==> config.mk <==
export PLATFORM = asap7
export DESIGN_NAME = pong_game_engine_flat
export DESIGN_NICKNAME = d
export VERILOG_FILES = /design/src/rtl/pong_pkg.sv /design/src/rtl/pong_game_engine_if.sv /design/src/rtl/pong_paddle.sv /design/src/rtl/pong_game_engine.sv /design/src/flat_wrapper.sv
export SDC_FILE = /design/constraint.sdc
export NUM_CORES = 1
export LEC_CHECK = 0
export ABC_AREA = 1
export BUFFER_PORTS_ARGS = -buffer_cell BUFx2_ASAP7_75t_R
export CAP_MARGIN = 20
export CORE_MARGIN = 2
export CORE_UTILIZATION = 29
export CORNER = TC
export DETAILED_ROUTE_END_ITERATION = 16
export GPL_ROUTABILITY_DRIVEN = 0
export PLACE_DENSITY_LB_ADDON = 0.3
export SLEW_MARGIN = 20
export SYNTH_ARGS = -nofsm -noshare
export SYNTH_HDL_FRONTEND = slang
export SYNTH_SLANG_ARGS = --single-unit
==> constraint.sdc <==
# times in ps, capacitances in fF
create_clock -name Clock -period 1063 [get_ports Clock]
set_input_delay 159.45 -clock Clock [delete_from_list [all_inputs] [get_ports Clock]]
set_output_delay 159.45 -clock Clock [all_outputs]
set_load 3 [all_outputs]
==> src/rtl/pong_pkg.sv <==
// pong_pkg: shared constants, types and helpers for the pong game engine.
//   Screen/wall geometry, sprite sizes, paddle x positions, serve point,
//   estado encoding, ball state struct and 11-bit signed coordinate helpers.
package pong_pkg;

  localparam int H_VIS      = 640;
  localparam int V_VIS      = 480;
  localparam int Y_MIN      = 6;                 // first row below the top wall
  localparam int BALL_SZ    = 20;
  localparam int PAD_W      = 15;
  localparam int PAD_H      = 80;
  localparam int PAD_E_X    = 0;
  localparam int PAD_D_X    = 630;
  localparam int X_MIN_BALL = 16;                // left paddle face
  localparam int X_MAX_BALL = PAD_D_X - BALL_SZ; // 610, ball stops at right paddle
  localparam int Y_MAX_BALL = V_VIS - BALL_SZ;   // 460
  localparam int PAD_Y_MAX  = V_VIS - PAD_H;     // 400
  localparam int PAD_Y_RST  = 200;
  localparam int SERVE_X    = 310;
  localparam int SERVE_Y    = 230;

  localparam int COORD_W    = 10;

  typedef logic        [COORD_W-1:0] coord_t;
  typedef logic signed [COORD_W:0]   scoord_t;  // one extra bit so +/- never wraps

  typedef enum logic [1:0] {
    ST_SERVE     = 2'd0,
    ST_PLAY      = 2'd1,
    ST_POINT     = 2'd2,
    ST_GAME_OVER = 2'd3
  } estado_t;

  typedef struct packed {
    coord_t x;
    coord_t y;
    logic   dir_r;   // 1 = moving right
    logic   dir_d;   // 1 = moving down
  } ball_t;

  function automatic scoord_t to_s(coord_t v);
    return $signed({1'b0, v});
  endfunction

  function automatic scoord_t sc(int v);
    return scoord_t'(v);
  endfunction

endpackage

==> src/rtl/pong_game_engine_if.sv <==
// pong_game_engine_if: game inputs (VSync, start, paddle buttons) and the
// render-side outputs (ball/paddle positions, scores, estado).
//   master : stimulus side, drives inputs and observes outputs
//   slave  : the engine
interface pong_game_engine_if;
  import pong_pkg::*;

  logic       VSync;
  logic       start;
  logic       btn_e_up;
  logic       btn_e_down;
  logic       btn_d_up;
  logic       btn_d_down;
  coord_t     bola_x;
  coord_t     bola_y;
  coord_t     barra_e_y;
  coord_t     barra_d_y;
  logic [3:0] placar_e;
  logic [3:0] placar_d;
  logic [1:0] estado;

  modport master (
    output VSync, start, btn_e_up, btn_e_down, btn_d_up, btn_d_down,
    input  bola_x, bola_y, barra_e_y, barra_d_y, placar_e, placar_d, estado
  );

  modport slave (
    input  VSync, start, btn_e_up, btn_e_down, btn_d_up, btn_d_down,
    output bola_x, bola_y, barra_e_y, barra_d_y, placar_e, placar_d, estado
  );

endinterface

==> src/rtl/pong_paddle.sv <==
// pong_paddle: one paddle's vertical position.
//   Clock, Reset_n : clock, async active-low reset
//   tick           : one-cycle frame strobe; y only moves on it
//   up, down       : raw button inputs, synchronized here
//   y              : paddle top row, saturating in [Y_MIN, PAD_Y_MAX]
module pong_paddle
  import pong_pkg::*;
#(
  parameter int PAD_SPEED = 4
) (
  input  logic   Clock,
  input  logic   Reset_n,
  input  logic   tick,
  input  logic   up,
  input  logic   down,
  output coord_t y
);

  logic [1:0] up_pipe, dn_pipe;
  scoord_t    ys, y_up, y_dn;
  coord_t     y_nxt;

  always_ff @(posedge Clock or negedge Reset_n) begin
    if (!Reset_n) begin
      up_pipe <= '0;
      dn_pipe <= '0;
    end else begin
      up_pipe <= {up_pipe[0], up};
      dn_pipe <= {dn_pipe[0], down};
    end
  end

  // Both or neither button held: paddle stays put.
  always_comb begin
    ys    = to_s(y);
    y_up  = ys - sc(PAD_SPEED);
    y_dn  = ys + sc(PAD_SPEED);
    y_nxt = y;
    if (up_pipe[1] && !dn_pipe[1])
      y_nxt = (y_up < sc(Y_MIN)) ? coord_t'(Y_MIN) : coord_t'(y_up);
    else if (dn_pipe[1] && !up_pipe[1])
      y_nxt = (y_dn > sc(PAD_Y_MAX)) ? coord_t'(PAD_Y_MAX) : coord_t'(y_dn);
  end

  always_ff @(posedge Clock or negedge Reset_n) begin
    if (!Reset_n)  y <= coord_t'(PAD_Y_RST);
    else if (tick) y <= y_nxt;
  end

endmodule

==> src/rtl/pong_game_engine.sv <==
// pong_game_engine: per-frame pong state (ball, paddles, scores, game state).
//   Clock, Reset_n : system clock, async active-low reset
//   bus (slave)    : VSync/start/buttons in; bola_x/bola_y, barra_e_y/barra_d_y,
//                    placar_e/placar_d, estado out
// All state moves on a single-cycle tick derived from the rising edge of the
// synchronized VSync, so outputs are stable through the visible area.
module pong_game_engine
  import pong_pkg::*;
#(
  parameter int BALL_SPEED   = 2,
  parameter int PAD_SPEED    = 4,
  parameter int POINT_FRAMES = 60,
  parameter int MAX_SCORE    = 9
) (
  input  logic Clock,
  input  logic Reset_n,
  pong_game_engine_if.slave bus
);

  localparam int NUM_PAD = 2;  // 0 = left (e), 1 = right (d)
  localparam int CNT_W   = $clog2(POINT_FRAMES + 1);

  // ---------------- frame tick / start sync ----------------
  // vs_pipe[1:0] is the 2-flop synchronizer, vs_pipe[2] the previous value.
  logic [2:0] vs_pipe;
  logic [1:0] start_pipe;
  logic       tick, start_s;

  always_ff @(posedge Clock or negedge Reset_n) begin
    if (!Reset_n) begin
      vs_pipe    <= '0;
      start_pipe <= '0;
    end else begin
      vs_pipe    <= {vs_pipe[1:0], bus.VSync};
      start_pipe <= {start_pipe[0], bus.start};
    end
  end

  assign tick    = vs_pipe[1] & ~vs_pipe[2];
  assign start_s = start_pipe[1];

  // ---------------- paddles ----------------
  logic [NUM_PAD-1:0]              pad_up, pad_dn;
  logic [NUM_PAD-1:0][COORD_W-1:0] pad_y;

  assign pad_up = {bus.btn_d_up,   bus.btn_e_up};
  assign pad_dn = {bus.btn_d_down, bus.btn_e_down};

  for (genvar p = 0; p < NUM_PAD; p++) begin : g_pad
    pong_paddle #(.PAD_SPEED(PAD_SPEED)) u_pad (
      .Clock   (Clock),
      .Reset_n (Reset_n),
      .tick    (tick),
      .up      (pad_up[p]),
      .down    (pad_dn[p]),
      .y       (pad_y[p])
    );
  end

  // ---------------- game state ----------------
  estado_t          state, state_nxt;
  ball_t            ball, ball_nxt;
  logic [3:0]       score_e, score_d, score_e_nxt, score_d_nxt;
  logic [CNT_W-1:0] cnt, cnt_nxt;

  scoord_t bx, by, pe, pd, x_nxt, y_nxt;
  logic    y_bounce, at_e, at_d, hit_e, hit_d, miss_e, miss_d;
  logic    cnt_done, game_end;

  // Play-field evaluation; paddle overlap uses pre-update ball and paddle y.
  always_comb begin
    bx       = to_s(ball.x);
    by       = to_s(ball.y);
    pe       = to_s(pad_y[0]);
    pd       = to_s(pad_y[1]);
    y_nxt    = ball.dir_d ? by + sc(BALL_SPEED) : by - sc(BALL_SPEED);
    y_bounce = ball.dir_d ? (y_nxt >= sc(Y_MAX_BALL)) : (y_nxt <= sc(Y_MIN));
    x_nxt    = ball.dir_r ? bx + sc(BALL_SPEED) : bx - sc(BALL_SPEED);
    at_e     = !ball.dir_r && (x_nxt <= sc(X_MIN_BALL));
    at_d     =  ball.dir_r && (x_nxt >= sc(X_MAX_BALL));
    hit_e    = (by + sc(BALL_SZ) > pe) && (by < pe + sc(PAD_H));
    hit_d    = (by + sc(BALL_SZ) > pd) && (by < pd + sc(PAD_H));
    miss_e   = at_e && !hit_e;
    miss_d   = at_d && !hit_d;
    cnt_done = (cnt == CNT_W'(POINT_FRAMES - 1));
    game_end = (score_e == 4'(MAX_SCORE)) || (score_d == 4'(MAX_SCORE));
  end

  // FSM: state register
  always_ff @(posedge Clock or negedge Reset_n) begin
    if (!Reset_n) state <= ST_SERVE;
    else          state <= state_nxt;
  end

  // FSM: next state
  always_comb begin
    state_nxt = state;
    if (tick) begin
      case (state)
        ST_SERVE:     if (start_s) state_nxt = ST_PLAY;
        ST_PLAY:      if (miss_e || miss_d) state_nxt = ST_POINT;
        ST_POINT:     if (cnt_done) state_nxt = game_end ? ST_GAME_OVER : ST_SERVE;
        ST_GAME_OVER: if (start_s) state_nxt = ST_SERVE;
        default:      state_nxt = ST_SERVE;
      endcase
    end
  end

  // FSM: datapath outputs. Serve direction needs no extra state: a miss leaves
  // dir_r pointing at the player who conceded, which is where the next serve goes.
  always_comb begin
    ball_nxt    = ball;
    score_e_nxt = score_e;
    score_d_nxt = score_d;
    cnt_nxt     = cnt;
    if (tick) begin
      case (state)
        ST_PLAY: begin
          if (y_bounce) begin
            ball_nxt.y     = ball.dir_d ? coord_t'(Y_MAX_BALL) : coord_t'(Y_MIN);
            ball_nxt.dir_d = ~ball.dir_d;
          end else begin
            ball_nxt.y = coord_t'(y_nxt);
          end
          if (at_e) begin
            if (hit_e) begin
              ball_nxt.x     = coord_t'(X_MIN_BALL);
              ball_nxt.dir_r = 1'b1;
            end else if (score_d != 4'(MAX_SCORE)) begin
              score_d_nxt = score_d + 4'd1;
            end
          end else if (at_d) begin
            if (hit_d) begin
              ball_nxt.x     = coord_t'(X_MAX_BALL);
              ball_nxt.dir_r = 1'b0;
            end else if (score_e != 4'(MAX_SCORE)) begin
              score_e_nxt = score_e + 4'd1;
            end
          end else begin
            ball_nxt.x = coord_t'(x_nxt);
          end
        end
        ST_POINT: begin
          cnt_nxt = cnt + CNT_W'(1);
          if (cnt_done) begin
            cnt_nxt = '0;
            if (!game_end) begin
              ball_nxt.x = coord_t'(SERVE_X);
              ball_nxt.y = coord_t'(SERVE_Y);
            end
          end
        end
        ST_GAME_OVER: begin
          if (start_s) begin
            score_e_nxt = '0;
            score_d_nxt = '0;
            ball_nxt.x  = coord_t'(SERVE_X);
            ball_nxt.y  = coord_t'(SERVE_Y);
          end
        end
        default: ;
      endcase
    end
  end

  always_ff @(posedge Clock or negedge Reset_n) begin
    if (!Reset_n) begin
      ball    <= '{x: coord_t'(SERVE_X), y: coord_t'(SERVE_Y), dir_r: 1'b1, dir_d: 1'b1};
      score_e <= '0;
      score_d <= '0;
      cnt     <= '0;
    end else begin
      ball    <= ball_nxt;
      score_e <= score_e_nxt;
      score_d <= score_d_nxt;
      cnt     <= cnt_nxt;
    end
  end

  assign bus.bola_x    = ball.x;
  assign bus.bola_y    = ball.y;
  assign bus.barra_e_y = pad_y[0];
  assign bus.barra_d_y = pad_y[1];
  assign bus.placar_e  = score_e;
  assign bus.placar_d  = score_d;
  assign bus.estado    = state;

endmodule

==> src/flat_wrapper.sv <==
// flat-port wrapper written by rule: the top's interface ports become plain ports
module pong_game_engine_flat import pong_pkg::*;
#(
  parameter int BALL_SPEED   = 2,
  parameter int PAD_SPEED    = 4,
  parameter int POINT_FRAMES = 60,
  parameter int MAX_SCORE    = 9
)
  (Clock, Reset_n, bus_VSync, bus_start, bus_btn_e_up, bus_btn_e_down, bus_btn_d_up, bus_btn_d_down, bus_bola_x, bus_bola_y, bus_barra_e_y, bus_barra_d_y, bus_placar_e, bus_placar_d, bus_estado);
  pong_game_engine_if bus_i ();
  input  logic Clock;
  input  logic Reset_n;
  input wire logic [$bits(bus_i.VSync)-1:0] bus_VSync;
  input wire logic [$bits(bus_i.start)-1:0] bus_start;
  input wire logic [$bits(bus_i.btn_e_up)-1:0] bus_btn_e_up;
  input wire logic [$bits(bus_i.btn_e_down)-1:0] bus_btn_e_down;
  input wire logic [$bits(bus_i.btn_d_up)-1:0] bus_btn_d_up;
  input wire logic [$bits(bus_i.btn_d_down)-1:0] bus_btn_d_down;
  output wire logic [$bits(bus_i.bola_x)-1:0] bus_bola_x;
  output wire logic [$bits(bus_i.bola_y)-1:0] bus_bola_y;
  output wire logic [$bits(bus_i.barra_e_y)-1:0] bus_barra_e_y;
  output wire logic [$bits(bus_i.barra_d_y)-1:0] bus_barra_d_y;
  output wire logic [$bits(bus_i.placar_e)-1:0] bus_placar_e;
  output wire logic [$bits(bus_i.placar_d)-1:0] bus_placar_d;
  output wire logic [$bits(bus_i.estado)-1:0] bus_estado;
  assign bus_i.VSync = bus_VSync;
  assign bus_i.start = bus_start;
  assign bus_i.btn_e_up = bus_btn_e_up;
  assign bus_i.btn_e_down = bus_btn_e_down;
  assign bus_i.btn_d_up = bus_btn_d_up;
  assign bus_i.btn_d_down = bus_btn_d_down;
  assign bus_bola_x = bus_i.bola_x;
  assign bus_bola_y = bus_i.bola_y;
  assign bus_barra_e_y = bus_i.barra_e_y;
  assign bus_barra_d_y = bus_i.barra_d_y;
  assign bus_placar_e = bus_i.placar_e;
  assign bus_placar_d = bus_i.placar_d;
  assign bus_estado = bus_i.estado;
  pong_game_engine #(.BALL_SPEED(BALL_SPEED), .PAD_SPEED(PAD_SPEED), .POINT_FRAMES(POINT_FRAMES), .MAX_SCORE(MAX_SCORE)) u_core (.Clock(Clock), .Reset_n(Reset_n), .bus(bus_i));
endmodule
Word level (Yosys, flattened, before mapping)

Cells that the tools add are included.

Add/subtract/negate cells: 14
Order comparisons: 12
Equal/unequal tests: 23
Muxes and demuxes: 42
Bitwise logic cells: 3
Reductions and logical operators: 36

Operators by type and width:

| kind                                                                | count |
|---|---|
| 2-to-1 mux 10 bit                                                   | 13 |
| 2-to-1 mux 20 bit                                                   | 3 |
| case mux 20 bit (3 select lines)                                    | 1 |
| 2-to-1 mux 4 bit                                                    | 8 |
| adder 10 x 2 -> 11 bit, second input constant                       | 2 |
| adder 10 x 3 -> 11 bit, second input constant                       | 2 |
| adder 10 x 7 -> 11 bit, second input constant                       | 2 |
| > comparator 11 x 10 -> 1 bit, second input constant                | 2 |
| > comparator 11 bit                                                 | 2 |
| less-than comparator 11 bit                                         | 2 |
| less-than comparator 11 x 4 -> 1 bit, second input constant         | 2 |
| 2-to-1 mux 11 bit                                                   | 2 |
| subtractor 10 x 2 -> 11 bit, second input constant                  | 2 |
| subtractor 10 x 3 -> 11 bit, second input constant                  | 2 |
| inequality test 2 x 1 -> 1 bit, second input constant               | 8 |
| case mux 4 bit (2 select lines)                                     | 2 |
| AND reduction 5 bit                                                 | 3 |
| AND reduction 7 bit                                                 | 2 |
| adder 10 x 5 -> 11 bit, second input constant                       | 1 |
| greater-or-equal comparator 11 x 10 -> 1 bit, second input constant | 1 |
| greater-or-equal comparator 11 bit, second input constant           | 1 |
| <= comparator 11 x 4 -> 1 bit, second input constant                | 1 |
| <= comparator 11 x 6 -> 1 bit, second input constant                | 1 |
| logical AND 1 bit                                                   | 10 |
| other kinds (25)                                                    | 55 |

Bits in registers: 71
Input bits: 8
Output and inout bits: 50
Logic and storage cells: 146

Depth between registers and ports, before layout

Gate-level depths: netlist (run 1).

Depth in word-level cells: 8
Gate-level depth with buffers: 17
Depth with buffers taken out: 16

Modules after synthesis

From an unflattened synthesis (run 1), not the netlist that was laid out.

Cells, all modules: 889
Area, all modules: 106.930 µm²

Modules (own cells, without submodules):

| module                               | instances | cells each | area an instance (µm²) | seq. area each (µm²) |
|---|---|---|---|---|
| pong_game_engine                     | 1         | 636        | 72.842                 | 15.542 |
| pong_paddle at u_core.g_pad[0].u_pad | 1         | 130        | 17.583                 | 4.928 |
| pong_paddle at u_core.g_pad[1].u_pad | 1         | 123        | 16.505                 | 4.928 |

Worst setup path before layout (run 1)

OpenSTA, ideal clock, no wires.

Path kind: register to register
Start: reg u_core.ball[1] (netlist name)
End: reg u_core.ball (netlist bit u_core.bus.bola_x[1])
Library setup time: 22.0 ps
Arrival: 408.8 ps
Slack: 632.2 ps
Cell stages (with the launch flop): 16
Path buffers: 1
Clock period less this slack: 430.8 ps
Cell sequence: DFFASRHQNx1 -> BUFx6f -> INVx3 -> FAx1 -> INVx1 -> NOR2x1 -> AO21x1 -> AOI21x1 -> XNOR2x2 -> AOI21x1 -> NAND2x1 -> NOR2x2 -> OAI21x1 -> NAND3x1 -> NOR2x1 -> NOR2x2

Longest elaborated chain between the ends: 6
Elaborated cells on any way between the ends: 12
Those cells by class: 2 x order compare; 2 x eq/ne; 4 x mux; 4 x reduce/logical

Ends and longest elaborated chain:

| what                               | RTL line                | source |
|---|---|---|
| start: declaration                 | pong_game_engine.sv:62  | `ball_t ball, ball_nxt;` |
| start signal: assignment           | pong_game_engine.sv:168 | `ball <= '{x: coord_t'(SERVE_X), y: coord_t'(SERVE_Y), dir_r: 1'b1, dir_d: 1'b1};` |
| start signal: assignment           | pong_game_engine.sv:173 | `ball <= ball_nxt;` |
| 2-to-1 mux 11 bit                  | pong_game_engine.sv:78  | `x_nxt = ball.dir_r ? bx + sc(BALL_SPEED) : bx - sc(BALL_SPEED);` |
| greater-or-equal comparator 11 bit | pong_game_engine.sv:80  | `at_d = ball.dir_r && (x_nxt >= sc(X_MAX_BALL));` |
| logical AND 1 bit                  | pong_game_engine.sv:80  |  |
| 2-to-1 mux 10 bit                  | pong_game_engine.sv:132 | `end else if (at_d) begin` |
| 2-to-1 mux 10 bit                  | pong_game_engine.sv:125 | `if (at_e) begin` |
| case mux 20 bit (3 select lines)   | pong_game_engine.sv:117 | `case (state)` |

Parallel ways exist; a longest one is shown, timed or not.
A chain may end at the register's enable or synchronous reset.

Worst setup path in the final report (run 1)

Start: reg u_core.ball[1] (netlist name)
End: reg u_core.ball (netlist bit u_core.bus.bola_x[5])

The elaborated chain is that of the path after synthesis.

==> results of run 1 <==
## per-layer routing
layer / wire, um / global-route usage, %
M7: 0 / 0
M6: 0 / 0
M5: 48 / 1.314
M4: 95 / 1.025
M3: 1144 / 10.87
M2: 892 / 11.34
## stage by stage
| step | util [%] | setup slack, ps | hold slack, ps | std cells |
|---|---|---|---|---|
| finish | 31.88 | 505.5 | 42.00 | 1097 |
| global route | 31.88 | 479.5 | 45.21 | 1097 |
| CTS | 31.88 | 505.6 | 42.42 | 1097 |
| detailed placement | 31.35 | 506.9 | 46.91 | 1081 |
| global placement | 31.35 | 515.3 | 46.67 | 1081 |
| floorplan | - | 632.2 | 46.63 | 937 |
## kinds of logic after synthesis
logic type               synth area share [%]
other                                 0.08526
adder cells (fa/ha/maj)                 1.165
AND/OR/NAND/NOR                         29.13
AO/OA/AOI/OAI                           24.29
buffers and inverters                   10.96
flip-flops                              24.75
XOR/XNOR                                9.621
## state kept, by name, summed over array words and instances (netlist names)
register	cells
u_core.bus.estado	2
u_core.ball	2
u_core.bus.placar_e	4
u_core.cnt	6
u_core.bus.bola_y	9
u_core.bus.bola_x	9
u_core.bus.placar_d	4
u_core.start_pipe	2
u_core.vs_pipe	3
u_core.g_pad.u_pad.y	18
u_core.g_pad.u_pad.up_pipe	4
u_core.g_pad.u_pad.dn_pipe	4
## final cells by class
type | count | area share (%)
sequential | 67 | 22.82
multi-input combinational | 594 | 59.18
tap | 138 | 3.615
tie | 71 | 2.790
clock inverter | 5 | 0.4716
inverter | 157 | 6.379
clock buffer | 11 | 1.192
timing repair buffer | 54 | 3.550
## worst min-delay path by stage
stage          slack [ps]                               end  cells after the start
2_1_floorplan          47  u_core.g_pad[0].u_pad.dn_pipe[1]                      1
3_3_place_gp           47  u_core.g_pad[1].u_pad.up_pipe[1]                      1
3_5_place_dp           47  u_core.g_pad[1].u_pad.dn_pipe[1]                      1
4_1_cts                42  u_core.g_pad[1].u_pad.dn_pipe[1]                      1
5_1_grt                45  u_core.g_pad[0].u_pad.dn_pipe[1]                      1
6_report               42  u_core.g_pad[0].u_pad.dn_pipe[1]                      1
## worst register-to-register path, stage by stage (launching register included)
cell,delay [ps]
DFFASRHQNx1,141
INVx3,48
FAx1,33
INVx1,23
NOR2x1,14
AO21x1,32
AOI21x1,21
XOR2x2,38
OAI21x1,18
NAND2x2,22
INVx2,16
NAND2x2,22
NOR2x1,22
AOI21x1,51
AOI21x1,28
NOR2x2,12
## cells in the mapped netlist (2+ instances only)
cell type	n
AND3x1	36
INVx2	10
BUFx6f	2
NOR2x1	79
AO21x1	39
AND2x2	28
INVx3	3
XOR2x1	5
OA211x2	4
NAND2x2	6
BUFx3	2
INVx1	144
OAI22x1	6
AOI22x1	12
BUFx2	40
AOI21x1	58
NOR3x1	7
MAJx2	6
XNOR2x2	13
BUFx4f	2
OAI21x1	66
FAx1	2
NOR2x2	12
BUFx12f	2
NAND3x1	17
DFFASRHQNx1	67
AO32x1	2
OR3x1	13
AND4x1	3
AO22x1	5
NAND2x1	94
XOR2x2	42
OA21x2	30
OR4x1	2
==> impl_metrics.yaml, run 1 <==
finish:
  seq_area_um2: 25.40
  nFillCells: 1752
  area_of_combinational_cells_with_multiple_inputs_um2: 65.87
  drive_above_1_share_pct: 23.88
  antenna_cells_inserted: 0
  leading_cell_type_in_the_layout_fill_and_taps_excluded: "INVx1"
  finalNetCount: 964
  highest_count_cells_in_the_layout_ignoring_fill_and_taps: "144 x INVx1, 94 x NAND2x1, 79 x NOR2x1, 67 x DFFASRHQNx1, 67 x TIEHIx1"
  finish.instance_area_um2: 111.3
  areaGrowthSynthToFinish_pct: 8.484
critical_path:
  timing.critical_path.mode_cell: "AOI21x1"
  critical_path.endpoint_type: "flip-flop"
  timing.rr.end: "u_core.bus.bola_x[5]"
  timing.critical_path.buf_inv: 3
  minimum_setup_slack_among_reg_to_reg_paths_ps: 505
  crit_path_end: "u_core.bus.bola_x[5]"
  slowest_delay_ps: 141
  setup.worst_path.class: "flip-flop to flip-flop"
  crit_fanout: 16
  start_kind: "flip-flop"
  reg2reg_from: "u_core.ball[1]"
  list_of_cells_traversed_by_the_critical_path: "INVx3 -> FAx1 -> INVx1 -> NOR2x1 -> AO21x1 -> AOI21x1 -> XOR2x2 -> OAI21x1 -> NAND2x2 -> INVx2 -> NAND2x2 -> NOR2x1 -> AOI21x1 -> AOI21x1 -> NOR2x2"
  crit_family: "compound AO/OA/AOI/OAI gates"
  worst-path-stages: 15
  worst_ep_arrival_time_ps: 607
  critical_path_start: "u_core.ball[1]"
  worstRegToRegCells: 15
  data_required_time_of_the_worst_path_ps: 1112
  slowest_stage: "DFFASRHQNx1"
place:
  dp.final_hpwl_mm: 1.764
  buffer_ports.inserted: 53
  cell_area_reported_after_detailed_placement_um2: 109.5
routing:
  detail-route-antenna-nets: 0
  detailroute.via_count: 7182
  drt_pre_antenna_iters: 4
  drt_wl_total_mm: 2.181
  drcViolationCount: 0
  vias_per_cell: 6.547
  first_iter_violations: 88
  wl_per_cell_um: 1.988
logic_synthesis:
  yosys.area.top_type: "DFFASRHQNx1"
  ys_seq_area_share_pct: 24.75
  async_flop_share_pct: 100.0
  netlist_instances: 868
  synth-seq-cells: 67
  synth_cell_types: 43
  synth.avg_cell_area_um2: 0.1182
  synth_top_cell_area_share_pct: 24.75
  synthFlopType: "DFFASRHQNx1"
  synth_area_leaders: "DFFASRHQNx1 25%, NAND2x1 8.0%, OAI21x1 7.5%, NOR2x1 6.7%, AOI21x1 6.6%"
  synth_area_um2: 102.6
  synth-warning-count: 1
grt:
  number_of_global_route_vias_before_repair: 6617
  global_route.overflow_total: 0
  grt_first_pass_wirelength_mm: 3.473
  track_usage_pct: 5.099
  maximum_number_of_pins_on_one_net_before_global_route_repair: 42
clocking:
  post-cts-setup-buffers: 0
  clock-sinks: 67
  worst_setup_hold_path_clk_slew_ps: 27
  clk-insertion-delay-late_ps: 67
  cts_tree: "built"
  cts.htree.levels: 3
  worst_case_clock_buffer_depth: 2
  cts_hold_buffers: 0
  post_cts_resized: 0
  clock_tree.root_cell: "BUFx4"
  number_of_buffers_inserted_during_clock_tree_synthesis: 9
timing:
  finalHoldViolations: 0
  highest_clock_rate_mhz: 1794
  slew_headroom_pct: 39.32
  tightestPinTransition_ps: 194.2
  finalWorstPathRequiredPeriod_ps: 557.5
  fin_skew_ps: 4.937
  final.setup.tns_ps: 0
  setup_violations: 0
  final_max_slew_viol_count: 0
  min_period_over_period_pct: 52.45
  rsz0062_at_grt: "no"
die:
  start_util_pct: 29.39
  row_count: 69
  placeableCoreArea_um2: 349.1
  io_pins: 58
  die_w_um: 22.81
  die_height_um: 22.81
  dieArea_um2: 520.3
worst_hold_path:
  min_delay_path_class: "flip-flop to flip-flop"
  hold_path.startpoint: "u_core.g_pad[0].u_pad.dn_pipe[0]"
flow_run:
  max_cap_viols: 0
status:
  outcome: "complete, no violations"
Power of run 1 is not shown: default switching activity piles up to over one toggle a cycle in this logic, so the estimate is an artifact.
==> run 2, diff against run 1 <==
Settings changed: ABC_AREA 1 to 0.
Clock period 1063 ps to 530 ps, I/O delays scaled along.
==> run 2 against run 1 <==
Effect of this change: synthesized area shrank 6.1%; final cell count shrank 7.5%; count of clock-buffer cells in the layout grew 4; synthesized cell count shrank 9.1%; critical path depth shrank 4; global-route usage grew 0.52 points; die area shrank 5.0%; via count grew 6.9%; sequential share of layout area grew 1.2 points; register-to-register slack lost 460 ps; largest cell class unchanged.
==> impl_metrics.yaml, run 2 <==
status:
  outcome: "complete, no violations"
logic_synthesis:
  synth_area_leaders: "DFFASRHQNx1 26%, AO21x1 7.1%, OA21x2 5.4%, XNOR2x2 4.7%, BUFx2 4.5%"
  synth_cell_types: 50
  synth_most_common_cell: "INVx1"
  synth-warning-count: 1
  netlist_instances: 789
  post_synth_most_frequent_cells: "81 x INVx1, 78 x AO21x1, 67 x DFFASRHQNx1"
  async_flop_share_pct: 100.0
  synth.avg_cell_area_um2: 0.1221
  synth_area_um2: 96.35
  synthFlopType: "DFFASRHQNx1"
  ys_seq_area_share_pct: 26.36
  synth-seq-cells: 67
  synth_top_cell_area_share_pct: 26.36
  yosys.area.top_type: "DFFASRHQNx1"
finish:
  nFillCells: 1628
  finalNetCount: 888
  drive_above_1_share_pct: 33.86
  highest_count_cells_in_the_layout_ignoring_fill_and_taps: "81 x INVx1, 78 x AO21x1, 67 x DFFASRHQNx1, 67 x TIEHIx1, 54 x BUFx2"
  areaGrowthSynthToFinish_pct: 9.731
  largest_register_ff_count: 18
  antenna_cells_inserted: 0
  leading_cell_type_in_the_layout_fill_and_taps_excluded: "INVx1"
  regMostFlops: "u_core.g_pad.u_pad.y"
clocking:
  number_of_buffers_inserted_during_clock_tree_synthesis: 9
  clk-insertion-delay-late_ps: 66
  cts.htree.levels: 3
  clock-sinks: 67
  post_cts_resized: 0
  cts_hold_buffers: 0
  post-cts-setup-buffers: 0
  clock_tree.root_cell: "BUFx4"
  cts_tree: "built"
  worst_case_clock_buffer_depth: 2
  worst_setup_hold_path_clk_slew_ps: 25
worst_hold_path:
  holdPathEnd: "u_core.g_pad[0].u_pad.up_pipe[0]"
  hold_path.startpoint: "bus_btn_e_up"
  worst_hold_path_stage_count: 1
  min_delay_path_class: "primary input to flip-flop"
die:
  die_w_um: 22.23
  placeableCoreArea_um2: 323.3
  dieArea_um2: 494.0
  row_count: 66
  start_util_pct: 29.80
  io_pins: 58
  die_height_um: 22.23
timing:
  rsz0062_at_grt: "no"
  setup_violations: 0
  min_period_over_period_pct: 90.97
  fin_worst_hold_slack_ps: 11.93
  final_max_slew_viol_count: 0
  slew_headroom_pct: 57.33
  finalHoldViolations: 0
  tightestPinTransition_ps: 136.6
  highest_clock_rate_mhz: 2074
  finalWorstPathRequiredPeriod_ps: 482.1
  fin_skew_ps: 5.586
  final.setup.tns_ps: 0
critical_path:
  critical_path.endpoint_type: "flip-flop"
  data_required_time_of_the_worst_path_ps: 576
  setup.worst_path.class: "flip-flop to flip-flop"
  minimum_setup_slack_among_reg_to_reg_paths_ps: 48
  worstRegToRegCells: 11
  start_kind: "flip-flop"
  timing.rr.end: "u_core.bus.placar_d[3]"
  worst_ep_arrival_time_ps: 528
  crit_fanout: 14
  reg2reg_from: "u_core.bus.bola_y[4]"
power_and_ir_drop:
  combinationalPowerShare_pct: 72.2
  netSwitchingPower_mw: 0.6755
  power.clock.fraction_pct: 9.0
  pwr-share-seq_pct: 18.8
  intPower_mw: 0.7609
  vdd_ir_drop_max_mv: 2.185
  sw_frac_of_total_pct: 47.02
  power_per_cell_area_mw_per_mm2: 13590
  power_leakage_nw: 79.38
routing:
  first_iter_violations: 310
  vias_per_cell: 7.567
  drcViolationCount: 0
  wl_per_cell_um: 2.295
  drt_pre_antenna_iters: 4
  drt_wl_total_mm: 2.329
  detail-route-antenna-nets: 0
  detailroute.via_count: 7681
grt:
  grt_first_pass_wirelength_mm: 3.548
  global_route.overflow_total: 0
  track_usage_pct: 5.623
  number_of_global_route_vias_before_repair: 6620
  maximum_number_of_pins_on_one_net_before_global_route_repair: 44
flow_run:
  max_cap_viols: 0
place:
  buffer_ports.inserted: 53
  dp.final_hpwl_mm: 1.781
==> run 2: cell types whose count changed in the layout (fill, tap and decap cells not counted), sizes merged, moves of 18 or more <==
cell / before / now
NOR2: 91 / 30
BUF: 65 / 98
OAI21: 66 / 17
OA21: 30 / 51
AO21: 39 / 78
XOR2: 47 / 10
AOI21: 58 / 24
OR3: 13 / 41
OR2: 1 / 24
INV: 162 / 87
AND4: 3 / 21
NAND2: 100 / 30
==> run 2: routing by layer <==
| layer | vias to the layer above | wire [um] | track usage [%] |
|---|---|---|---|
| M7 | - | 0 | 0 |
| M4 | 53 | 150 | 1.339 |
| M3 | 346 | 1133 | 11.11 |
| M5 | 0 | 59 | 1.375 |
| M1 | 2897 | - | - |
| M6 | 0 | 0 | 0 |
| M2 | 4385 | 985 | 13.44 |
==> run 2: per-stage QoR <==
| step | setup slack [ps] | cell area (um2) | utilization, % | power, mW | std cells |
|---|---|---|---|---|---|
| after floorplan | 13.17 | 99.36 | - | 1.188 | 858 |
| after global placement | 58.53 | 103.6 | 32.05 | 1.313 | 999 |
| after detailed placement | 55.63 | 103.6 | 32.05 | 1.310 | 999 |
| after CTS | 51.08 | 105.7 | 32.70 | 1.443 | 1015 |
| after global routing | 33.96 | 105.7 | 32.70 | 1.499 | 1015 |
| final | 47.87 | 105.7 | 32.70 | 1.436 | 1015 |
==> run 2: power by group through the flow <==
stage	clock (mW)	sequential [mW]	combinational, mW
after floorplan	0	0.231	0.957
after global placement	0	0.274	1.04
after detailed placement	0	0.274	1.04
after CTS	0.133	0.270	1.04
after global routing	0.138	0.276	1.08
final	0.130	0.270	1.04
==> run 2: worst max path at each step <==
stage	startpoint	to	slack (ps)	cells after the start
after floorplan	u_core.ball[1]	u_core.bus.bola_x[9]	13	13
after global placement	u_core.bus.bola_y[4]	u_core.bus.estado[1]	59	11
after detailed placement	u_core.bus.bola_y[4]	u_core.bus.bola_x[6]	56	11
after CTS	u_core.bus.bola_y[4]	u_core.bus.placar_d[3]	51	11
after global routing	u_core.bus.bola_y[4]	u_core.bus.placar_d[3]	34	11
final	u_core.bus.bola_y[4]	u_core.bus.placar_d[3]	48	11
==> run 2: logic make-up after synthesis <==
group | share of synthesized area (%)
AO/OA/AOI/OAI | 31.01
buffers and inverters | 10.47
other | 0.09080
XOR/XNOR | 6.507
AND/OR/NAND/NOR | 25.00
adder cells (fa/ha/maj) | 0.5599
flip-flops | 26.36
==> run 2: worst max-delay path, stage by stage (launching register included) <==
cell,delay (ps)
DFFASRHQNx1,89
BUFx3,45
NOR2x1,28
AO21x1,33
OR4x1,43
AO221x1,31
OA211x2,38
MAJx2,30
OA22x2,30
OA21x2,33
NOR2x1,23
AO211x2,34
==> run 2: layout make-up <==
| class | count | area [um2] | area share, % |
|---|---|---|---|
| Clock inverter | 1 | 0.08748 | 0.08275 |
| Sequential cell | 67 | 25.40 | 24.02 |
| Tie cell | 71 | 3.106 | 2.938 |
| Timing Repair Buffer | 83 | 6.663 | 6.303 |
| Inverter | 86 | 3.835 | 3.627 |
| Clock buffer | 15 | 2.012 | 1.903 |
| Multi-Input combinational cell | 560 | 60.77 | 57.48 |
| Tap cell | 132 | 3.849 | 3.641 |
Note: power is estimated with default switching activity, not from simulation.
